`config.mk`:
```
export PLATFORM = ihp-sg13g2
export DESIGN_NAME = instr_fetch
export DESIGN_NICKNAME = d
export VERILOG_FILES = /design/src/rtl/instr_fetch_pkg.sv /design/src/rtl/instr_fetch_word_fifo.sv /design/src/rtl/instr_fetch.sv
export SDC_FILE = /design/constraint.sdc
export NUM_CORES = 1
export LEC_CHECK = 0
export BUFFER_PORTS_ARGS = -buffer_cell sg13g2_buf_4
export CAP_MARGIN = 15
export CORE_UTILIZATION = 45
export DETAILED_ROUTE_END_ITERATION = 8
export PLACE_DENSITY = 0.69
export REMOVE_ABC_BUFFERS = 1
export SETUP_SLACK_MARGIN = 0.1
export SKIP_CTS_REPAIR_TIMING = 1
export SLEW_MARGIN = 20
export SYNTH_ARGS = -nofsm -noshare
export SYNTH_HDL_FRONTEND = slang
export SYNTH_SLANG_ARGS = --single-unit
```
`constraint.sdc`:
```
create_clock -name clk -period 1.5 [get_ports clk]
set_input_delay 0.075 -clock clk [delete_from_list [all_inputs] [get_ports clk]]
set_output_delay 0.075 -clock clk [all_outputs]
set_load 0.02 [all_outputs]
```
`src/rtl/instr_fetch_pkg.sv`:
```
// Shared definitions for the instruction fetch stage: instruction encoding
// constants, word-FIFO geometry and the FIFO entry record.
package instr_fetch_pkg;

    localparam logic [1:0] LONG_OPCODE = 2'b10;
    localparam int         HALF_W      = 16;
    localparam int         FIFO_DEPTH  = 2;
    localparam int         ENTRY_W     = 32;

    // One fetched ROM word together with where it came from and the
    // halfword slot at which execution enters it (1 = high half skipped).
    typedef struct packed {
        logic [ENTRY_W-1:0] word;
        logic [ENTRY_W-1:0] addr;
        logic               slot;
    } fetch_entry_t;

    // A word holds one long instruction when its top two bits carry the long opcode.
    function automatic logic is_long_opcode(input logic [1:0] top_bits);
        return top_bits == LONG_OPCODE;
    endfunction

endpackage

```
`src/rtl/instr_fetch_word_fifo.sv`:
```
// Two-entry synchronous FIFO holding fetched ROM words ahead of the decoder.
// Flush wins over push and pop in the same cycle.
import instr_fetch_pkg::*;

module fetch_word_fifo (
    input  logic         clk,
    input  logic         rst_n,
    input  logic         push_i,
    input  logic         pop_i,
    input  logic         flush_i,
    input  fetch_entry_t push_entry_i,
    output fetch_entry_t head_o,
    output logic [1:0]   count_o
);

    fetch_entry_t mem_q [FIFO_DEPTH];
    logic         rd_ptr_q, rd_ptr_d;
    logic         wr_ptr_q, wr_ptr_d;
    logic [1:0]   count_q, count_d;

    // Pointer and occupancy update; flush empties the FIFO outright
    always_comb begin
        rd_ptr_d = rd_ptr_q;
        wr_ptr_d = wr_ptr_q;
        count_d  = count_q;
        if (flush_i) begin
            rd_ptr_d = 1'b0;
            wr_ptr_d = 1'b0;
            count_d  = 2'd0;
        end else begin
            if (push_i) wr_ptr_d = ~wr_ptr_q;
            if (pop_i)  rd_ptr_d = ~rd_ptr_q;
            case ({push_i, pop_i})
                2'b10:   count_d = count_q + 2'd1;
                2'b01:   count_d = count_q - 2'd1;
                default: count_d = count_q;
            endcase
        end
    end

    // Control state register
    always_ff @(posedge clk or negedge rst_n) begin
        if (!rst_n) begin
            rd_ptr_q <= 1'b0;
            wr_ptr_q <= 1'b0;
            count_q  <= 2'd0;
        end else begin
            rd_ptr_q <= rd_ptr_d;
            wr_ptr_q <= wr_ptr_d;
            count_q  <= count_d;
        end
    end

    // Entry storage; contents are only meaningful while counted, so no reset
    always_ff @(posedge clk) begin
        if (push_i && !flush_i) mem_q[wr_ptr_q] <= push_entry_i;
    end

    assign head_o  = mem_q[rd_ptr_q];
    assign count_o = count_q;

endmodule

```
`src/rtl/instr_fetch.sv`:
```
// Per-core instruction fetch stage. Drives one ROM port, absorbs the ROM's
// one-cycle latency through a two-word FIFO, and splits each word into one
// long or two short instructions for the decoder. Branches flush.
// Optional feature: define FETCH_STATS_EN to add stat_issued/stat_bubbles.
import instr_fetch_pkg::*;

module instr_fetch #(
    parameter int               WIDTH     = 32,
    parameter int               ADDR_BITS = 15,
    parameter logic [WIDTH-1:0] RESET_PC  = '0
) (
    input  logic             clk,
    input  logic             rst_n,
    output logic [WIDTH-1:0] rom_address,
    input  logic [WIDTH-1:0] rom_data,
    input  logic             branch_valid,
    input  logic [WIDTH-1:0] branch_target,
    output logic             instr_valid,
    input  logic             instr_ready,
    output logic [31:0]      instr_word,
    output logic             instr_is_long,
    output logic [WIDTH-1:0] instr_pc
`ifdef FETCH_STATS_EN
    ,
    output logic [31:0]      stat_issued,
    output logic [31:0]      stat_bubbles
`endif
);

    localparam logic [ADDR_BITS-1:0] RESET_WORD = RESET_PC[ADDR_BITS:1];
    localparam logic                 RESET_SLOT = RESET_PC[0];

    logic [ADDR_BITS-1:0] pc_q, pc_d;
    logic                 entry_slot_q, entry_slot_d;
    logic                 inflight_q, inflight_d;
    logic                 hi_done_q, hi_done_d;
    logic [ADDR_BITS-1:0] inflight_addr_q;
    logic                 inflight_slot_q;

    fetch_entry_t head;
    fetch_entry_t push_entry;
    logic [1:0]   fifo_count;
    logic         fifo_valid;
    logic         issue_slot;
    logic         head_long;
    logic         accept;
    logic         pop;
    logic         req;
    logic [2:0]   occupancy;

    assign fifo_valid = (fifo_count != 2'd0);
    // Entering a word at slot 1, or having issued its high half, means the low half is next.
    assign issue_slot = head.slot | hi_done_q;
    assign head_long  = is_long_opcode(head.word[31:30]) && !issue_slot;
    assign accept     = fifo_valid && instr_ready;
    assign pop        = accept && (head_long || issue_slot);
    // Counting the word leaving this cycle lets a long-only stream keep one word per cycle.
    assign occupancy  = {1'b0, fifo_count} + {2'b00, inflight_q} - {2'b00, pop};
    assign req        = !branch_valid && (occupancy < 3'd2);

    assign push_entry = '{word: rom_data, addr: ENTRY_W'(inflight_addr_q), slot: inflight_slot_q};

    fetch_word_fifo u_fifo (
        .clk          (clk),
        .rst_n        (rst_n),
        .push_i       (inflight_q),
        .pop_i        (pop),
        .flush_i      (branch_valid),
        .push_entry_i (push_entry),
        .head_o       (head),
        .count_o      (fifo_count)
    );

    // Next-state for fetch PC, entry slot, in-flight flag and half-issue tracking
    always_comb begin
        pc_d         = pc_q;
        entry_slot_d = entry_slot_q;
        inflight_d   = req;
        hi_done_d    = hi_done_q;
        if (branch_valid) begin
            pc_d         = branch_target[ADDR_BITS:1];
            entry_slot_d = branch_target[0];
            inflight_d   = 1'b0;
            hi_done_d    = 1'b0;
        end else begin
            if (req) begin
                pc_d         = pc_q + 1'b1;
                entry_slot_d = 1'b0;
            end
            if (pop)         hi_done_d = 1'b0;
            else if (accept) hi_done_d = 1'b1;
        end
    end

    // Control state register
    always_ff @(posedge clk or negedge rst_n) begin
        if (!rst_n) begin
            pc_q         <= RESET_WORD;
            entry_slot_q <= RESET_SLOT;
            inflight_q   <= 1'b0;
            hi_done_q    <= 1'b0;
        end else begin
            pc_q         <= pc_d;
            entry_slot_q <= entry_slot_d;
            inflight_q   <= inflight_d;
            hi_done_q    <= hi_done_d;
        end
    end

    // Remember which address/slot the outstanding ROM read belongs to
    always_ff @(posedge clk) begin
        if (req) begin
            inflight_addr_q <= pc_q;
            inflight_slot_q <= entry_slot_q;
        end
    end

    assign rom_address   = {{(WIDTH-ADDR_BITS){1'b0}}, pc_q};
    assign instr_valid   = fifo_valid;
    assign instr_is_long = fifo_valid && head_long;
    assign instr_word    = !fifo_valid ? 32'h0 :
                           head_long   ? head.word :
                           {{HALF_W{1'b0}}, issue_slot ? head.word[HALF_W-1:0] : head.word[31:HALF_W]};
    assign instr_pc      = !fifo_valid ? '0 :
                           {{(WIDTH-ADDR_BITS-1){1'b0}}, head.addr[ADDR_BITS-1:0], issue_slot};

    logic unused_bits;
    assign unused_bits = ^{branch_target[WIDTH-1:ADDR_BITS+1], head.addr[ENTRY_W-1:ADDR_BITS]};

`ifdef FETCH_STATS_EN
    logic [31:0] issued_q, bubbles_q;

    // Count accepted instructions and cycles where the decoder waited on fetch
    always_ff @(posedge clk or negedge rst_n) begin
        if (!rst_n) begin
            issued_q  <= 32'd0;
            bubbles_q <= 32'd0;
        end else begin
            if (accept)                     issued_q  <= issued_q + 32'd1;
            if (instr_ready && !fifo_valid) bubbles_q <= bubbles_q + 32'd1;
        end
    end

    assign stat_issued  = issued_q;
    assign stat_bubbles = bubbles_q;
`endif

endmodule
```
`ihp-sg13g2_excerpts/config.mk`:
```
# From ihp-sg13g2/config.mk (excerpt)
# The design's config.mk overrides what is set with ?=.
export DONT_USE_CELLS += \
sg13g2_lgcp_1 \
sg13g2_sighold \
sg13g2_slgcp_1 \
sg13g2_dfrbp_2
export CORE_MARGIN ?= 17.5
export PLACE_DENSITY ?= 0.65
export MIN_ROUTING_LAYER    ?= Metal2
export MAX_ROUTING_LAYER    ?= Metal5
```
`ihp-sg13g2_excerpts/tech.lef`:
```
# From ihp-sg13g2/lef/sg13g2_tech.lef (excerpt)
LAYER Metal1
  TYPE ROUTING ;
  DIRECTION HORIZONTAL ;
  PITCH 0.42 ;
  WIDTH 0.16 ;
END Metal1
LAYER Metal2
  TYPE ROUTING ;
  DIRECTION VERTICAL ;
  PITCH 0.48 ;
  WIDTH 0.20 ;
END Metal2
LAYER Metal3
  TYPE ROUTING ;
  DIRECTION HORIZONTAL ;
  PITCH 0.42 ;
  WIDTH 0.20 ;
END Metal3
LAYER Metal4
  TYPE ROUTING ;
  DIRECTION VERTICAL ;
  PITCH 0.48 ;
  WIDTH 0.20 ;
END Metal4
LAYER Metal5
  TYPE ROUTING ;
  DIRECTION HORIZONTAL ;
  PITCH 0.42 ;
  WIDTH 0.20 ;
END Metal5
# From ihp-sg13g2/lef/sg13g2_stdcell.lef (excerpt)
SITE CoreSite
  CLASS CORE ;
  SIZE 0.48 BY 3.78 ;
END CoreSite
```
`ihp-sg13g2_excerpts/setRC.tcl`:
```
# From ihp-sg13g2/setRC.tcl (excerpt)
# Resistance in kohm and capacitance in pF, per um of wire. Final timing uses extracted values instead.
set_layer_rc -layer Metal2 -resistance 2.53519E-03 -capacitance 1.69121E-04
set_layer_rc -layer Metal3 -resistance 1.54329E-03 -capacitance 1.82832E-04
set_layer_rc -layer Metal4 -resistance 6.31424E-04 -capacitance 1.66454E-04
set_layer_rc -layer Metal5 -resistance 6.84051E-04 -capacitance 8.57431E-05
set_wire_rc -signal -resistance 2.07259E-03 -capacitance 1.73072E-04
set_wire_rc -clock -resistance 2.48603E-03 -capacitance 1.44812E-04
```
`ihp-sg13g2_excerpts/cells.lib`:
```
/* An excerpt, not the whole library; the values are those that the flow read. Cells: for some kinds
   of gate, the type with the most instances after synthesis of run 1. Some cells of the worst setup
   path after layout of run 1 are included. Some of that path's arcs have their delay table, with
   only the index points near the path's slews and loads. Where several tables fit an arc's edges,
   the slowest sets its delay; tables that set no delay on this path are left out. The other tables
   are samples, cut to their first index points. Other cells, attributes and tables are omitted. */
/* ihp-sg13g2/lib/sg13g2_stdcell_typ_1p20V_25C.lib */
library (sg13g2_stdcell_typ_1p20V_25C) {
  delay_model : table_lookup;
  capacitive_load_unit (1,pf);
  leakage_power_unit : "1pW";
  time_unit : "1ns";
  voltage_unit : "1V";
  nom_temperature : 25;
  nom_voltage : 1.2;
  operating_conditions (sg13g2_stdcell_typ_1p20V_25C) {
    process : 1;
    temperature : 25;
    voltage : 1.2;
  }
  power_lut_template (POWER_7x7ds1) {
    variable_1 : input_transition_time;
    variable_2 : total_output_net_capacitance;
  }
  lu_table_template (TIMING_DELAY_7x7ds1) {
    variable_1 : input_net_transition;
    variable_2 : total_output_net_capacitance;
  }
  power_lut_template (passive_POWER_7x1ds1) {
    variable_1 : input_transition_time;
  }
  cell (sg13g2_a22oi_1) {
    area : 10.8486;
    pin (Y) {
      direction : "output";
      function : "!((A1*A2)+(B1*B2))";
      timing () {
        related_pin : "A1";
        timing_sense : negative_unate;
        timing_type : combinational;
        when : "(A2 * B1)";
        cell_rise (TIMING_DELAY_7x7ds1) {
          index_1 ("0.0186, 0.0966, 0.174");
          index_2 ("0.001, 0.0234");
          values ( \
            "0.0540753, 0.18555", \
            "0.082028, 0.218856", \
            "0.0986505, 0.246579" \
          );
        }
      }
    }
    pin (A1) {
      direction : "input";
      capacitance : 0.00310361;
    }
    pin (A2) {
      direction : "input";
      capacitance : 0.00309569;
    }
    pin (B1) {
      direction : "input";
      capacitance : 0.00303787;
    }
    pin (B2) {
      direction : "input";
      capacitance : 0.00301539;
    }
  }
  cell (sg13g2_and2_1) {
    area : 9.072;
    pin (X) {
      direction : "output";
      function : "(A*B)";
      timing () {
        related_pin : "B";
        timing_sense : positive_unate;
        timing_type : combinational;
        cell_rise (TIMING_DELAY_7x7ds1) {
          index_1 ("0.0186, 0.0966");
          index_2 ("0.001, 0.0234");
          values ( \
            "0.0708644, 0.139707", \
            "0.101782, 0.171414" \
          );
        }
      }
    }
    pin (A) {
      direction : "input";
      capacitance : 0.00254256;
    }
    pin (B) {
      direction : "input";
      capacitance : 0.00253612;
    }
  }
  cell (sg13g2_buf_1) {
    area : 7.2576;
    cell_leakage_power : 110.317;
    pin (X) {
      direction : "output";
      function : "A";
    }
    pin (A) {
      direction : "input";
      capacitance : 0.00226339;
    }
  }
  cell (sg13g2_buf_4) {
    area : 14.5152;
    pin (X) {
      direction : "output";
      function : "A";
      timing () {
        related_pin : "A";
        timing_sense : positive_unate;
        timing_type : combinational;
        cell_rise (TIMING_DELAY_7x7ds1) {
          index_1 ("0.0186, 0.0966, 0.174");
          index_2 ("0.001, 0.0936");
          values ( \
            "0.0708627, 0.146472", \
            "0.112562, 0.189354", \
            "0.142069, 0.221334" \
          );
        }
      }
    }
    pin (A) {
      direction : "input";
      capacitance : 0.00370215;
    }
  }
  cell (sg13g2_dfrbpq_1) {
    area : 48.9888;
    cell_leakage_power : 510.516;
    pin (Q) {
      direction : "output";
      function : "IQ";
    }
    pin (CLK) {
      direction : "input";
      capacitance : 0.00276968;
      internal_power () {
        rise_power (passive_POWER_7x1ds1) {
          index_1 ("0.0186, 0.0966, 0.174");
          values ( \
            "0.0110468, 0.0106605, 0.0106869" \
          );
        }
      }
    }
    pin (D) {
      direction : "input";
      capacitance : 0.00141962;
    }
    pin (RESET_B) {
      direction : "input";
      capacitance : 0.00508666;
    }
    ff (IQ,IQN) {
      clear : "RESET_B'";
      clocked_on : "CLK";
      next_state : "D";
    }
  }
  cell (sg13g2_dfrbpq_2) {
    area : 50.8032;
    pin (Q) {
      direction : "output";
      function : "IQ";
      timing () {
        related_pin : "CLK";
        timing_sense : non_unate;
        timing_type : rising_edge;
        cell_fall (TIMING_DELAY_7x7ds1) {
          index_1 ("0.0186, 0.0966");
          index_2 ("0.001, 0.0468, 0.078");
          values ( \
            "0.166796, 0.229169, 0.264228", \
            "0.204373, 0.266674, 0.301771" \
          );
        }
      }
    }
    pin (CLK) {
      direction : "input";
      capacitance : 0.00277906;
    }
    pin (D) {
      direction : "input";
      capacitance : 0.00142328;
    }
    pin (RESET_B) {
      direction : "input";
      capacitance : 0.00513072;
    }
    ff (IQ,IQN) {
      clear : "RESET_B'";
      clocked_on : "CLK";
      next_state : "D";
    }
  }
  cell (sg13g2_mux2_1) {
    area : 18.144;
    cell_leakage_power : 246.339;
    pin (X) {
      direction : "output";
      function : "(!S*A0)+(S*A1)";
      internal_power () {
        related_pin : "S";
        rise_power (POWER_7x7ds1) {
          index_1 ("0.0186, 0.0966");
          index_2 ("0.001, 0.0234");
          values ( \
            "0.00907677, 0.00945737", \
            "0.00898543, 0.00934673" \
          );
        }
      }
    }
    pin (A0) {
      direction : "input";
      capacitance : 0.00278055;
    }
    pin (A1) {
      direction : "input";
      capacitance : 0.00288461;
    }
    pin (S) {
      direction : "input";
      capacitance : 0.00505031;
    }
  }
  cell (sg13g2_mux4_1) {
    area : 38.1024;
    pin (X) {
      direction : "output";
      function : "(A0*(!S0*!S1))+(A1*(S0*!S1))+(A2*(!S0*S1))+(A3*(S0*S1))";
      timing () {
        related_pin : "S1";
        timing_sense : negative_unate;
        timing_type : combinational;
        when : "(A1 * !A3 * S0)";
        cell_rise (TIMING_DELAY_7x7ds1) {
          index_1 ("0.0186, 0.0966, 0.174");
          index_2 ("0.001, 0.0234");
          values ( \
            "0.0952307, 0.174014", \
            "0.128745, 0.206935", \
            "0.150366, 0.228152" \
          );
        }
      }
    }
    pin (A0) {
      direction : "input";
      capacitance : 0.0027824;
    }
    pin (A1) {
      direction : "input";
      capacitance : 0.00275974;
    }
    pin (A2) {
      direction : "input";
      capacitance : 0.00278105;
    }
    pin (A3) {
      direction : "input";
      capacitance : 0.00284281;
    }
    pin (S0) {
      direction : "input";
      capacitance : 0.00824878;
    }
    pin (S1) {
      direction : "input";
      capacitance : 0.00501805;
    }
  }
  cell (sg13g2_nand2_1) {
    area : 7.2576;
    cell_leakage_power : 81.2456;
    pin (Y) {
      direction : "output";
      function : "!(A*B)";
    }
    pin (A) {
      direction : "input";
      capacitance : 0.00288593;
    }
    pin (B) {
      direction : "input";
      capacitance : 0.00297812;
    }
  }
  cell (sg13g2_nor2b_1) {
    area : 9.072;
    pin (Y) {
      direction : "output";
      function : "!(A+!B_N)";
      timing () {
        related_pin : "B_N";
        timing_sense : positive_unate;
        timing_type : combinational;
        cell_fall (TIMING_DELAY_7x7ds1) {
          index_1 ("0.0186, 0.0966");
          index_2 ("0.001, 0.0234");
          values ( \
            "0.0589287, 0.112919", \
            "0.0923238, 0.147495" \
          );
        }
      }
    }
    pin (A) {
      direction : "input";
      capacitance : 0.00292348;
    }
    pin (B_N) {
      direction : "input";
      capacitance : 0.00226593;
    }
  }
}
```
# --- Use of the excerpt's cells after synthesis of run 1 ---
synth_cell_usage:
  columns: ["lib_cell", "count", "total_area_um2"]
  rows:
  - ["dfrbpq_1", 134, 6564.5]
  - ["mux2_1", 114, 2068.4]
  - ["buf_1", 64, 464.5]
  - ["nand2_1", 43, 312.1]
  - ["nor2b_1", 19, 172.4]
  - ["and2_1", 15, 136.1]
  - ["mux4_1", 14, 533.4]
  - ["a22oi_1", 1, 10.8]
  - ["types not in the excerpt (23)", 171, 1729.1]
  - ["total", 575, 11991.3]

# --- Slew, load and delay along the final worst setup path of run 1 ---
# With extracted wires. A load is pins plus wire; the timer also models wire resistance, so a delay can differ from the table's value at that load.
layout_launch:
  path_type: "reg-to-output"
  launch_clock_arrival_ns: 0.3625
layout_arcs:
  columns: ["lib_cell", "pins", "edges", "input_wire_delay_ns", "input_slew_ns", "fanout", "load_pF", "cell_delay_ns", "t_out_ns"]
  rows:
  - ["dfrbpq_2", "CLK -> Q", "rise -> fall", 0.0000, 0.0224, 5, 0.0231, 0.1985, 0.5610]
  - ["nor2b_1", "B_N -> Y", "fall -> fall", 0.0003, 0.0479, 1, 0.0054, 0.0823, 0.6436]
  - ["a22oi_1", "A1 -> Y", "fall -> rise", 0.0000, 0.0308, 2, 0.0082, 0.1013, 0.7449]
  - ["buf_1", "A -> X", "rise -> rise", 0.0001, 0.1063, 2, 0.0102, 0.1129, 0.8579]
  - ["nand2_2", "A -> Y", "rise -> fall", 0.0001, 0.0521, 4, 0.0286, 0.1024, 0.9604]
  - ["buf_2", "A -> X", "fall -> fall", 0.0005, 0.0981, 3, 0.0226, 0.1273, 1.0882]
  - ["mux4_1", "S1 -> X", "fall -> rise", 0.0001, 0.0479, 1, 0.0085, 0.1341, 1.2224]
  - ["and2_1", "B -> X", "rise -> rise", 0.0001, 0.0544, 1, 0.0055, 0.0988, 1.3213]
  - ["buf_4", "A -> X", "rise -> rise", 0.0001, 0.0364, 1, 0.0263, 0.1009, 1.4223]
layout_path_end:
  t_arrival_ns: 1.4228
  t_required_ns: 1.4250
  setup_slack_ns: 0.0022

==> impl_metrics.toml, run 1 <==
[timing]
hold_viol = 0
hold_ws_ns = 0.248
fin_worst_skew_ns = 0.00926
finalMaxSlewViolations = 0
fmax_mhz = 668
rsz0062_at_grt = "true"
fin_crit_sh_pct = 99.9
tightest_slew_ns = 0.267
drv_fanout = 1
setup-violations-final = 0
min_period_ns = 1.50
maxSlewHeadroom_pct = 89.4

[global_route]
grt_max_degree = 17
grt_pass1_wl_um = 35800
antenna_found_initial = 0
grt_pass1_vias = 5293
grt_overflow = 0
grt_usage_pct = 8.02

[worst_hold_path]
holdCritStartpoint = "branch_target[14]"
hp-class = "input port to flop"
hold_path_depth = 4
hold_end = "pc_q[13]$_DFFE_PN0P_"

[finish]
regArea_um2 = 6570
num-nets-final = 1003
final_util_pct = 66.9
fill_cells = 1164
multi_input_area_um2 = 4790
antenna_cells = 0
area_growth_pct = 44.0
final_layout_size_suffix_gt1_share_pct = 22.9

[synthesis]
synth_top_area_share_pct = 54.7
synth_cells = 575
yosysMostFrequentCell = "dfrbpq_1"
syn_area_per_cell_um2 = 20.9
ys_seq_elements = 134
ys_top_cells_by_area = "dfrbpq_1, mux2_1, mux4_1"
synth_warnings = 1
ys_types = 31
synth_ff_type = "dfrbpq_1"
synth_area_um2 = 12000
ys_top_cells_by_count = "dfrbpq_1, mux2_1, buf_1"
ys_seq_area_share_pct = 54.7
synth_largest_area_cell = "dfrbpq_1"

[drt]
wl_per_cell_um = 25.6
drt_drc_violations_left = 0
drtIter0Drc = 148
drtAntennaViolNets = 0
vias_per_cell = 5.24
first_pass_iters = 4
routed_wl_um = 24000
vias = 4919

[outcome]
violations = "fanout limit"
run_status = "finished, violations left"

[floorplan]
nWellTaps = 0
die_x_um = 198
std_cell_rows = 42
start_util_pct = 46.4
core_area_um2 = 25800
die_area_um2 = 39300
die_height_um = 198
io_pins = 166

[cts]
root_buffer = "buf_8"
clkSinkCount = 134
cts_tree = "done"
cts_buffers = 49
cts-htree-levels = 5
path_clk_slew_ns = 0.03
clock_latency_ns = 0.37
cts_buffer_depth = 3

[worst_setup_path]
crit_arrival_ns = 1.42
setup.worst_path.class = "flop to output port"
r2r_cells = 10
reg2reg_to = "pc_q[9]$_DFFE_PN0P_"
required_ns = 1.42
r2r-start = "u_fifo.rd_ptr_q$_DFFE_PN0P_"
endpoint_kind = "output port"
worst-path-max-fanout = 5
regToRegSetupSlack_ns = 0.13
cp-start-kind = "flop"

[placement]
port_buffers = 115
hpwl_um = 18100
gp_congestion = 0.618

[run]
cap_violations = 0

[power_and_ir_drop]
ir_worst_vdd_mv = 7.58
p_per_area_nw_per_um2 = 968
leakagePower_uw = 0.699
-- critical path, cell delays in order, from the launching register on --
cell and delay [ns]:
dfrbpq_2 0.20, nor2b_1 0.08, a22oi_1 0.10, buf_1 0.11, nand2_2 0.10, buf_2 0.13, mux4_1 0.13, and2_1 0.10
buf_4 0.10
-- cell type report --
class                      count  share of cell area (%)
clock buffer                  49                    8.71
inverter                       6                   0.200
sequential                   134                    38.0
timing repair buffer         240                    19.0
multi-input combinational    358                    27.7
tie                          146                    6.13
clock inverter                 6                   0.189
-- power breakdown --
| part | switching (µW) | internal (µW) | total [µW] |
|---|---|---|---|
| registers | 638 | 6930 | 7570 |
| clock network | 1280 | 3170 | 4450 |
| logic | 2000 | 2700 | 4700 |
-- logic make-up (layout without fill, tap and decap cells) --
logic type             after synthesis  after routing  synth area share [%]
AND/OR/NAND/NOR                    140            140                  10.0
flip-flops                         134            134                  54.7
multiplexers                       128            128                  21.7
buffers and inverters               81            301                  5.64
AO/OA/AOI/OAI                       73             73                  5.72
XOR/XNOR                            17             17                  2.06
other                                2            146                 0.121
-- worst max-delay path by stage --
| stage | startpoint | endpoint |
|---|---|---|
| 6_report | u_fifo.rd_ptr_q$_DFFE_PN0P_ | instr_word[0] |
| 5_1_grt | u_fifo.rd_ptr_q$_DFFE_PN0P_ | instr_word[0] |
| 4_1_cts | u_fifo.rd_ptr_q$_DFFE_PN0P_ | instr_word[0] |
| 3_5_place_dp | u_fifo.rd_ptr_q$_DFFE_PN0P_ | instr_word[4] |
| 3_3_place_gp | u_fifo.rd_ptr_q$_DFFE_PN0P_ | instr_word[0] |
| 2_1_floorplan | inflight_q$_DFF_PN0_ | u_fifo.mem_q[0][0]$_DFFE_PP_ |
-- registers in the layout, summed over array words and instances, names as in the netlist --
register	cells
inflight_q	1
u_fifo.wr_ptr_q	1
pc_q	15
u_fifo.count_o	2
inflight_addr_q	15
u_fifo.mem_q	96
entry_slot_q	1
hi_done_q	1
inflight_slot_q	1
u_fifo.rd_ptr_q	1
-- cell usage in the layout (no fill, tap or decap), types with 2 or more instances in the layout --
master and count:
a21o_1 3, a21oi_1 35, a21oi_2 6, and2_1 15, and3_1 2, buf_1 46
buf_16 16, buf_2 13, buf_4 118, buf_8 45, dfrbpq_1 130, dfrbpq_2 4
dlygate4sd3_1 51, inv_1 11, mux2_1 114, mux4_1 14, nand2_1 42, nand2b_1 16
nand3_1 8, nand4_1 4, nor2_1 17, nor2_2 9, nor2b_1 19, nor3_1 2
o21ai_1 27, or4_1 2, tiehi 112, tielo 34, xnor2_1 10, xor2_1 7
-- layer usage --
layer | GRT usage, % | routed length [µm]
Metal2 | 19.2 | 12600
Metal3 | 13.4 | 11000
Metal4 | 0.102 | 337
Metal5 | 0 | 0
-- through the flow --
| step | cell area, µm² | cells | total power, µW | TNS [ns] | setup WS, ns |
|---|---|---|---|---|---|
| after global placement | 14600 | 822 | 11700 | 0 | 0.123 |
| after floorplan | 12400 | 644 | 10300 | -167.60 | -1.60 |
| after detailed placement | 14600 | 822 | 11800 | 0 | 0.0889 |
| after global routing | 17300 | 939 | 17500 | -1.56 | -0.0925 |
| final | 17300 | 939 | 16700 | 0 | 0.00224 |
| after CTS | 16100 | 877 | 16300 | -7.27 | -0.315 |
(Power assumes the default switching activity.)
==> inputs of run 2 (changes only) <==
--- a/config.mk
+++ b/config.mk
@@ -8,12 +8,13 @@
 export BUFFER_PORTS_ARGS = -buffer_cell sg13g2_buf_4
 export CAP_MARGIN = 15
 export CORE_UTILIZATION = 45
+export CTS_CLUSTER_DIAMETER = 30
 export DETAILED_ROUTE_END_ITERATION = 8
+export MAX_ROUTING_LAYER = Metal4
 export PLACE_DENSITY = 0.69
 export REMOVE_ABC_BUFFERS = 1
 export SETUP_SLACK_MARGIN = 0.1
 export SKIP_CTS_REPAIR_TIMING = 1
-export SLEW_MARGIN = 20
 export SYNTH_ARGS = -nofsm -noshare
 export SYNTH_HDL_FRONTEND = slang
 export SYNTH_SLANG_ARGS = --single-unit
==> run 2 against run 1 <==
  * Routed wire length about the same
  * Via count decreased by 0.22%
  * Worst hold slack about the same
  * Clock power about the same
  * Largest cell class unchanged
  * Largest power group unchanged
  * Sequential cell count unchanged
  * Die area unchanged
  * Core utilization about the same
  * Non-clock buffer count unchanged
  * The run still ends with fanout limit unresolved
  * Global-route usage increased by 3.1 points
  * Critical path depth decreased by 1
  * Combinational power about the same
==> impl_metrics.toml, run 2 (same netlist as run 1, synthesis figures left out) <==
[finish]
fill_cells = 1164
final_common_cell = "dfrbpq_1"
largest_reg_flops = 96
top_regs = "u_fifo.mem_q (96), inflight_addr_q (15), pc_q (15)"
antenna_cells = 0
top_register = "u_fifo.mem_q"
area_growth_pct = 44.0
num-nets-final = 1003
final_layout_size_suffix_gt1_share_pct = 22.8
layout_common_cells = "dfrbpq_1, buf_4, mux2_1"

[placement]
pre_cts_slack_ns = 0.0889
port_buffers = 115
gp_congestion = 0.780
hpwl_um = 18100

[global_route]
grt_overflow = 0
antenna_found_initial = 0
grt_pass1_wl_um = 35900
grt_pass1_vias = 5332
grt_usage_pct = 11.1
grt_max_degree = 17

[floorplan]
die_x_um = 198
core_area_um2 = 25800
io_pins = 166
die_area_um2 = 39300
die_height_um = 198
nWellTaps = 0
std_cell_rows = 42
start_util_pct = 46.4

[drt]
vias = 4908
drtIter0Drc = 157
routed_wl_um = 24000
vias_per_cell = 5.23
first_pass_iters = 4
wl_per_cell_um = 25.6
drt_drc_violations_left = 0
drtAntennaViolNets = 0

[timing]
finalMaxSlewViolations = 0
setup-violations-final = 0
drv_fanout = 1
fmax_mhz = 670
fin_ws_ns = 0.00727
min_period_ns = 1.49
fin_crit_sh_pct = 99.5
rsz0062_at_grt = "true"
tightest_slew_ns = 0.273
maxSlewHeadroom_pct = 89.1
hold_viol = 0
fin_worst_skew_ns = 0.00933

[run]
cap_violations = 0

[worst_setup_path]
setup.worst_path.class = "flop to output port"
required_ns = 1.42
cp-start-kind = "flop"
worst-path-max-fanout = 5
crit_arrival_ns = 1.42
endpoint_kind = "output port"

[power_and_ir_drop]
power.total_uw = 16700
ir_worst_vdd_mv = 7.59
leakagePower_uw = 0.699
p_per_area_nw_per_um2 = 968

[worst_hold_path]
hp-class = "input port to flop"

[cts]
root_buffer = "buf_8"
cts_buffer_depth = 3
clkSinkCount = 134
clock_latency_ns = 0.37
cts-htree-levels = 5
cts_buffers = 49
path_clk_slew_ns = 0.03
cts_tree = "done"

[outcome]
run_status = "finished, violations left"
violations = "fanout limit"
[run 2: area by class of cell]
class                           count  area [µm²]  share of cell area, %
Timing Repair Buffer              240        3280                   19.0
Sequential cell                   134        6570                   38.1
Clock buffer                       49        1500                   8.71
Multi-Input combinational cell    358        4780                   27.7
Clock inverter                      6        32.7                  0.189
Inverter                            6        34.5                  0.200
Tie cell                          146        1060                   6.14
[run 2: metrics by stage]
stage | utilization [%] | TNS (ns) | instances | instance area (µm²) | hold slack [ns]
5_1_grt | 66.8 | -1.33 | 939 | 17300 | 0.243
4_1_cts | 62.3 | -7.27 | 877 | 16100 | -0.150
3_3_place_gp | 56.3 | 0 | 822 | 14600 | 0.233
3_5_place_dp | 56.3 | 0 | 822 | 14600 | 0.237
2_1_floorplan | - | -167.60 | 644 | 12400 | 0.131
6_report | 66.8 | 0 | 939 | 17300 | 0.248
[run 2: critical path: stages (launching register included)]
cell and delay [ns]:
dfrbpq_2 0.20, mux2_1 0.19, nor2_2 0.09, nand2_2 0.12, buf_2 0.13, mux4_1 0.13, and2_1 0.10, buf_4 0.10
[run 2: routing by layer]
metal | vias up | global-route usage [%] | wire [µm]
Metal1 | 2659 | - | -
Metal2 | 2210 | 19.2 | 12900
Metal4 | 0 | 0.102 | 180
Metal5 | - | - | 0
Metal3 | 39 | 13.4 | 11000
[run 2: path summary, 6_finish.rpt]
check | endpoint | slack [ns] | from | cells past startpoint
max | instr_word[0] | 0.007 | u_fifo.rd_ptr_q$_DFFE_PN0P_ | 7
min | pc_q[13]$_DFFE_PN0P_ | 0.25 | branch_target[14] | 4
max reg2reg | pc_q[9]$_DFFE_PN0P_ | 0.13 | u_fifo.rd_ptr_q$_DFFE_PN0P_ | 10
min reg2reg | entry_slot_q$_DFFE_PN0P_ | 0.29 | entry_slot_q$_DFFE_PN0P_ | 2
max in group asynchronous | hi_done_q$_DFFE_PN0P_ | 0.88 | rst_n | 3
min in group asynchronous | pc_q[9]$_DFFE_PN0P_ | 0.29 | rst_n | 2
[run 2: power by group]
part | internal (µW) | switching (µW) | total, µW
logic | 2700 | 1990 | 4700
clock network | 3170 | 1290 | 4460
registers | 6930 | 637 | 7570
==> inputs of run 3 (changes only) <==
--- a/config.mk
+++ b/config.mk
@@ -15,6 +15,7 @@
 export REMOVE_ABC_BUFFERS = 1
 export SETUP_SLACK_MARGIN = 0.1
 export SKIP_CTS_REPAIR_TIMING = 1
+export SKIP_LAST_GASP = 1
 export SYNTH_ARGS = -nofsm -noshare
 export SYNTH_HDL_FRONTEND = slang
 export SYNTH_SLANG_ARGS = --single-unit
==> constraint.sdc (replaced) <==
create_clock -name clk -period 1.5 [get_ports clk]
set_input_delay 0.3 -clock clk [delete_from_list [all_inputs] [get_ports clk]]
set_output_delay 0.3 -clock clk [all_outputs]
set_load 0.02 [all_outputs]
==> run 3 against run 2 <==
  * The flow finishes with violations (fanout limit, setup timing)
  * Maximum frequency down 14%
  * Power up 2.2%
  * Combinational power up 8.3%
  * Sequential cell count unchanged
  * Final area down 2.2%
  * Via count down 2.5%
  * Routed wire length down 1.3%
  * Sequential power about the same
  * Die area unchanged
==> impl_metrics.toml, run 3 (same netlist as run 1, synthesis figures left out) <==
[global_route]
grt_pass1_wl_um = 36100
grt_pass1_vias = 5244
grt_usage_pct = 11.1
antenna_found_initial = 0
grt_overflow = 0
grt_max_degree = 17

[timing]
setup-violations-final = 36
fmax_mhz = 578
finalMaxSlewViolations = 0
fin_tns_setup_ns = -6.54
hold_ws_ns = 0.102
hold_viol = 0
min_period_ns = 1.73
fin_ws_ns = -0.229
fin_crit_sh_pct = 115
tightest_slew_ns = 0.250
rsz0062_at_grt = "true"
fin_worst_skew_ns = 0.00692
maxSlewHeadroom_pct = 90.0
drv_fanout = 1

[power_and_ir_drop]
power_frac_seq_pct = 44.3
p_clk_share_pct = 26.0
swShare_pct = 23.5
p_switching_uw = 4010
p_per_area_nw_per_um2 = 1010
ir_worst_vdd_mv = 22.8
leakagePower_uw = 0.717
power.total_uw = 17100
combPwrFrac_pct = 29.8
p_int_uw = 13100

[outcome]
run_status = "finished, violations left"
violations = "fanout limit, setup timing"

[finish]
area_growth_pct = 40.8
largest_reg_flops = 96
antenna_cells = 0
final_common_cell = "dfrbpq_1"
final_layout_size_suffix_gt1_share_pct = 26.5
final_util_pct = 65.3
top_regs = "u_fifo.mem_q (96), inflight_addr_q (15), pc_q (15)"
top_register = "u_fifo.mem_q"
layout_common_cells = "dfrbpq_1, mux2_1, tiehi"
num-nets-final = 961

[worst_setup_path]
slowest_stage = "or4_2"
path_cells = "nor2b_2 > a22oi_1 > or4_2 > buf_8 > buf_1 > nor2_2 > buf_8"
cp-start-kind = "flop"
crit_arrival_ns = 1.43
required_ns = 1.20
setup.worst_path.class = "flop to output port"
endpoint_kind = "output port"
worst-path-max-fanout = 7
slowest_delay_ns = 0.24
crit_top_cell = "buf_8"
path_delay_family = "simple AND/OR/NAND/NOR gates"
crit_buf_inv = 3

[floorplan]
die_area_um2 = 39300
start_util_pct = 46.4
core_area_um2 = 25800
die_x_um = 198
io_pins = 166
std_cell_rows = 42
nWellTaps = 0
die_height_um = 198

[cts]
cts_buffers = 49
clkSinkCount = 134
clock_latency_ns = 0.37
cts_tree = "done"
cts-htree-levels = 5
path_clk_slew_ns = 0.02
root_buffer = "buf_8"
cts_buffer_depth = 3

[drt]
vias_per_cell = 5.33
routed_wl_um = 23700
drtAntennaViolNets = 0
drtIter0Drc = 147
first_pass_iters = 4
wl_per_cell_um = 26.5
drt_drc_violations_left = 0
vias = 4785

[placement]
gp_congestion = 0.780
hpwl_um = 18400
pre_cts_slack_ns = 0.00208
port_buffers = 115

[run]
cap_violations = 0

[worst_hold_path]
hp-class = "input port to flop"
==> run 3: path summary, 6_finish.rpt <==
| check | from | end | cells past startpoint | slack (ns) |
|---|---|---|---|---|
| max in group asynchronous | rst_n | u_fifo.wr_ptr_q$_DFFE_PN0P_ | 2 | 1.08 |
| worst min register to register | entry_slot_q$_DFFE_PN0P_ | entry_slot_q$_DFFE_PN0P_ | 2 | 0.31 |
| worst min-delay path | branch_target[10] | pc_q[9]$_DFFE_PN0P_ | 3 | 0.10 |
| min in group asynchronous | rst_n | pc_q[11]$_DFFE_PN0P_ | 1 | 0.13 |
| worst max register to register | u_fifo.rd_ptr_q$_DFFE_PN0P_ | pc_q[10]$_DFFE_PN0P_ | 10 | 0.13 |
| worst max-delay path | u_fifo.rd_ptr_q$_DFFE_PN0P_ | instr_word[20] | 7 | -0.23 |
==> run 3: metal layers <==
layer,track usage (%),routed length [µm],vias to the layer above
Metal1,-,-,2570
Metal2,19.0,12500,2149
Metal3,13.5,10900,66
Metal4,0,252,0
Metal5,-,0,-
==> run 3: layout make-up <==
| type | count | area [µm²] |
|---|---|---|
| Multi-Input combinational cell | 358 | 4830 |
| Fill cell | 1208 | 8950 |
| Inverter | 6 | 39.9 |
| Clock buffer | 49 | 1500 |
| Tie cell | 146 | 1060 |
| Timing Repair Buffer | 198 | 2840 |
| Sequential cell | 134 | 6570 |
| Clock inverter | 6 | 32.7 |
==> run 3: stage by stage <==
| stage | cell area, µm² | cells |
|---|---|---|
| after detailed placement | 14700 | 830 |
| after global routing | 16900 | 897 |
| after global placement | 14700 | 830 |
| after floorplan | 12400 | 644 |
| after CTS | 16200 | 885 |
| final | 16900 | 897 |
==> run 3: power groups by stage <==
stage / Sequential [µW] / Clock, µW / Combinational, µW
finish: 7560 / 4440 / 5090
global route: 7700 / 4660 / 5460
CTS: 7570 / 4490 / 4450
detailed placement: 7600 / 0 / 4410
global placement: 7510 / 0 / 4330
floorplan: 7500 / 0 / 2850
==> run 3: worst min-delay path, delay by kind of cell <==
family,cells,cell delay (ns)
buffers and inverters,1,0.06
AO/OA/AOI/OAI,1,0.04
AND/OR/NAND/NOR,1,0.04
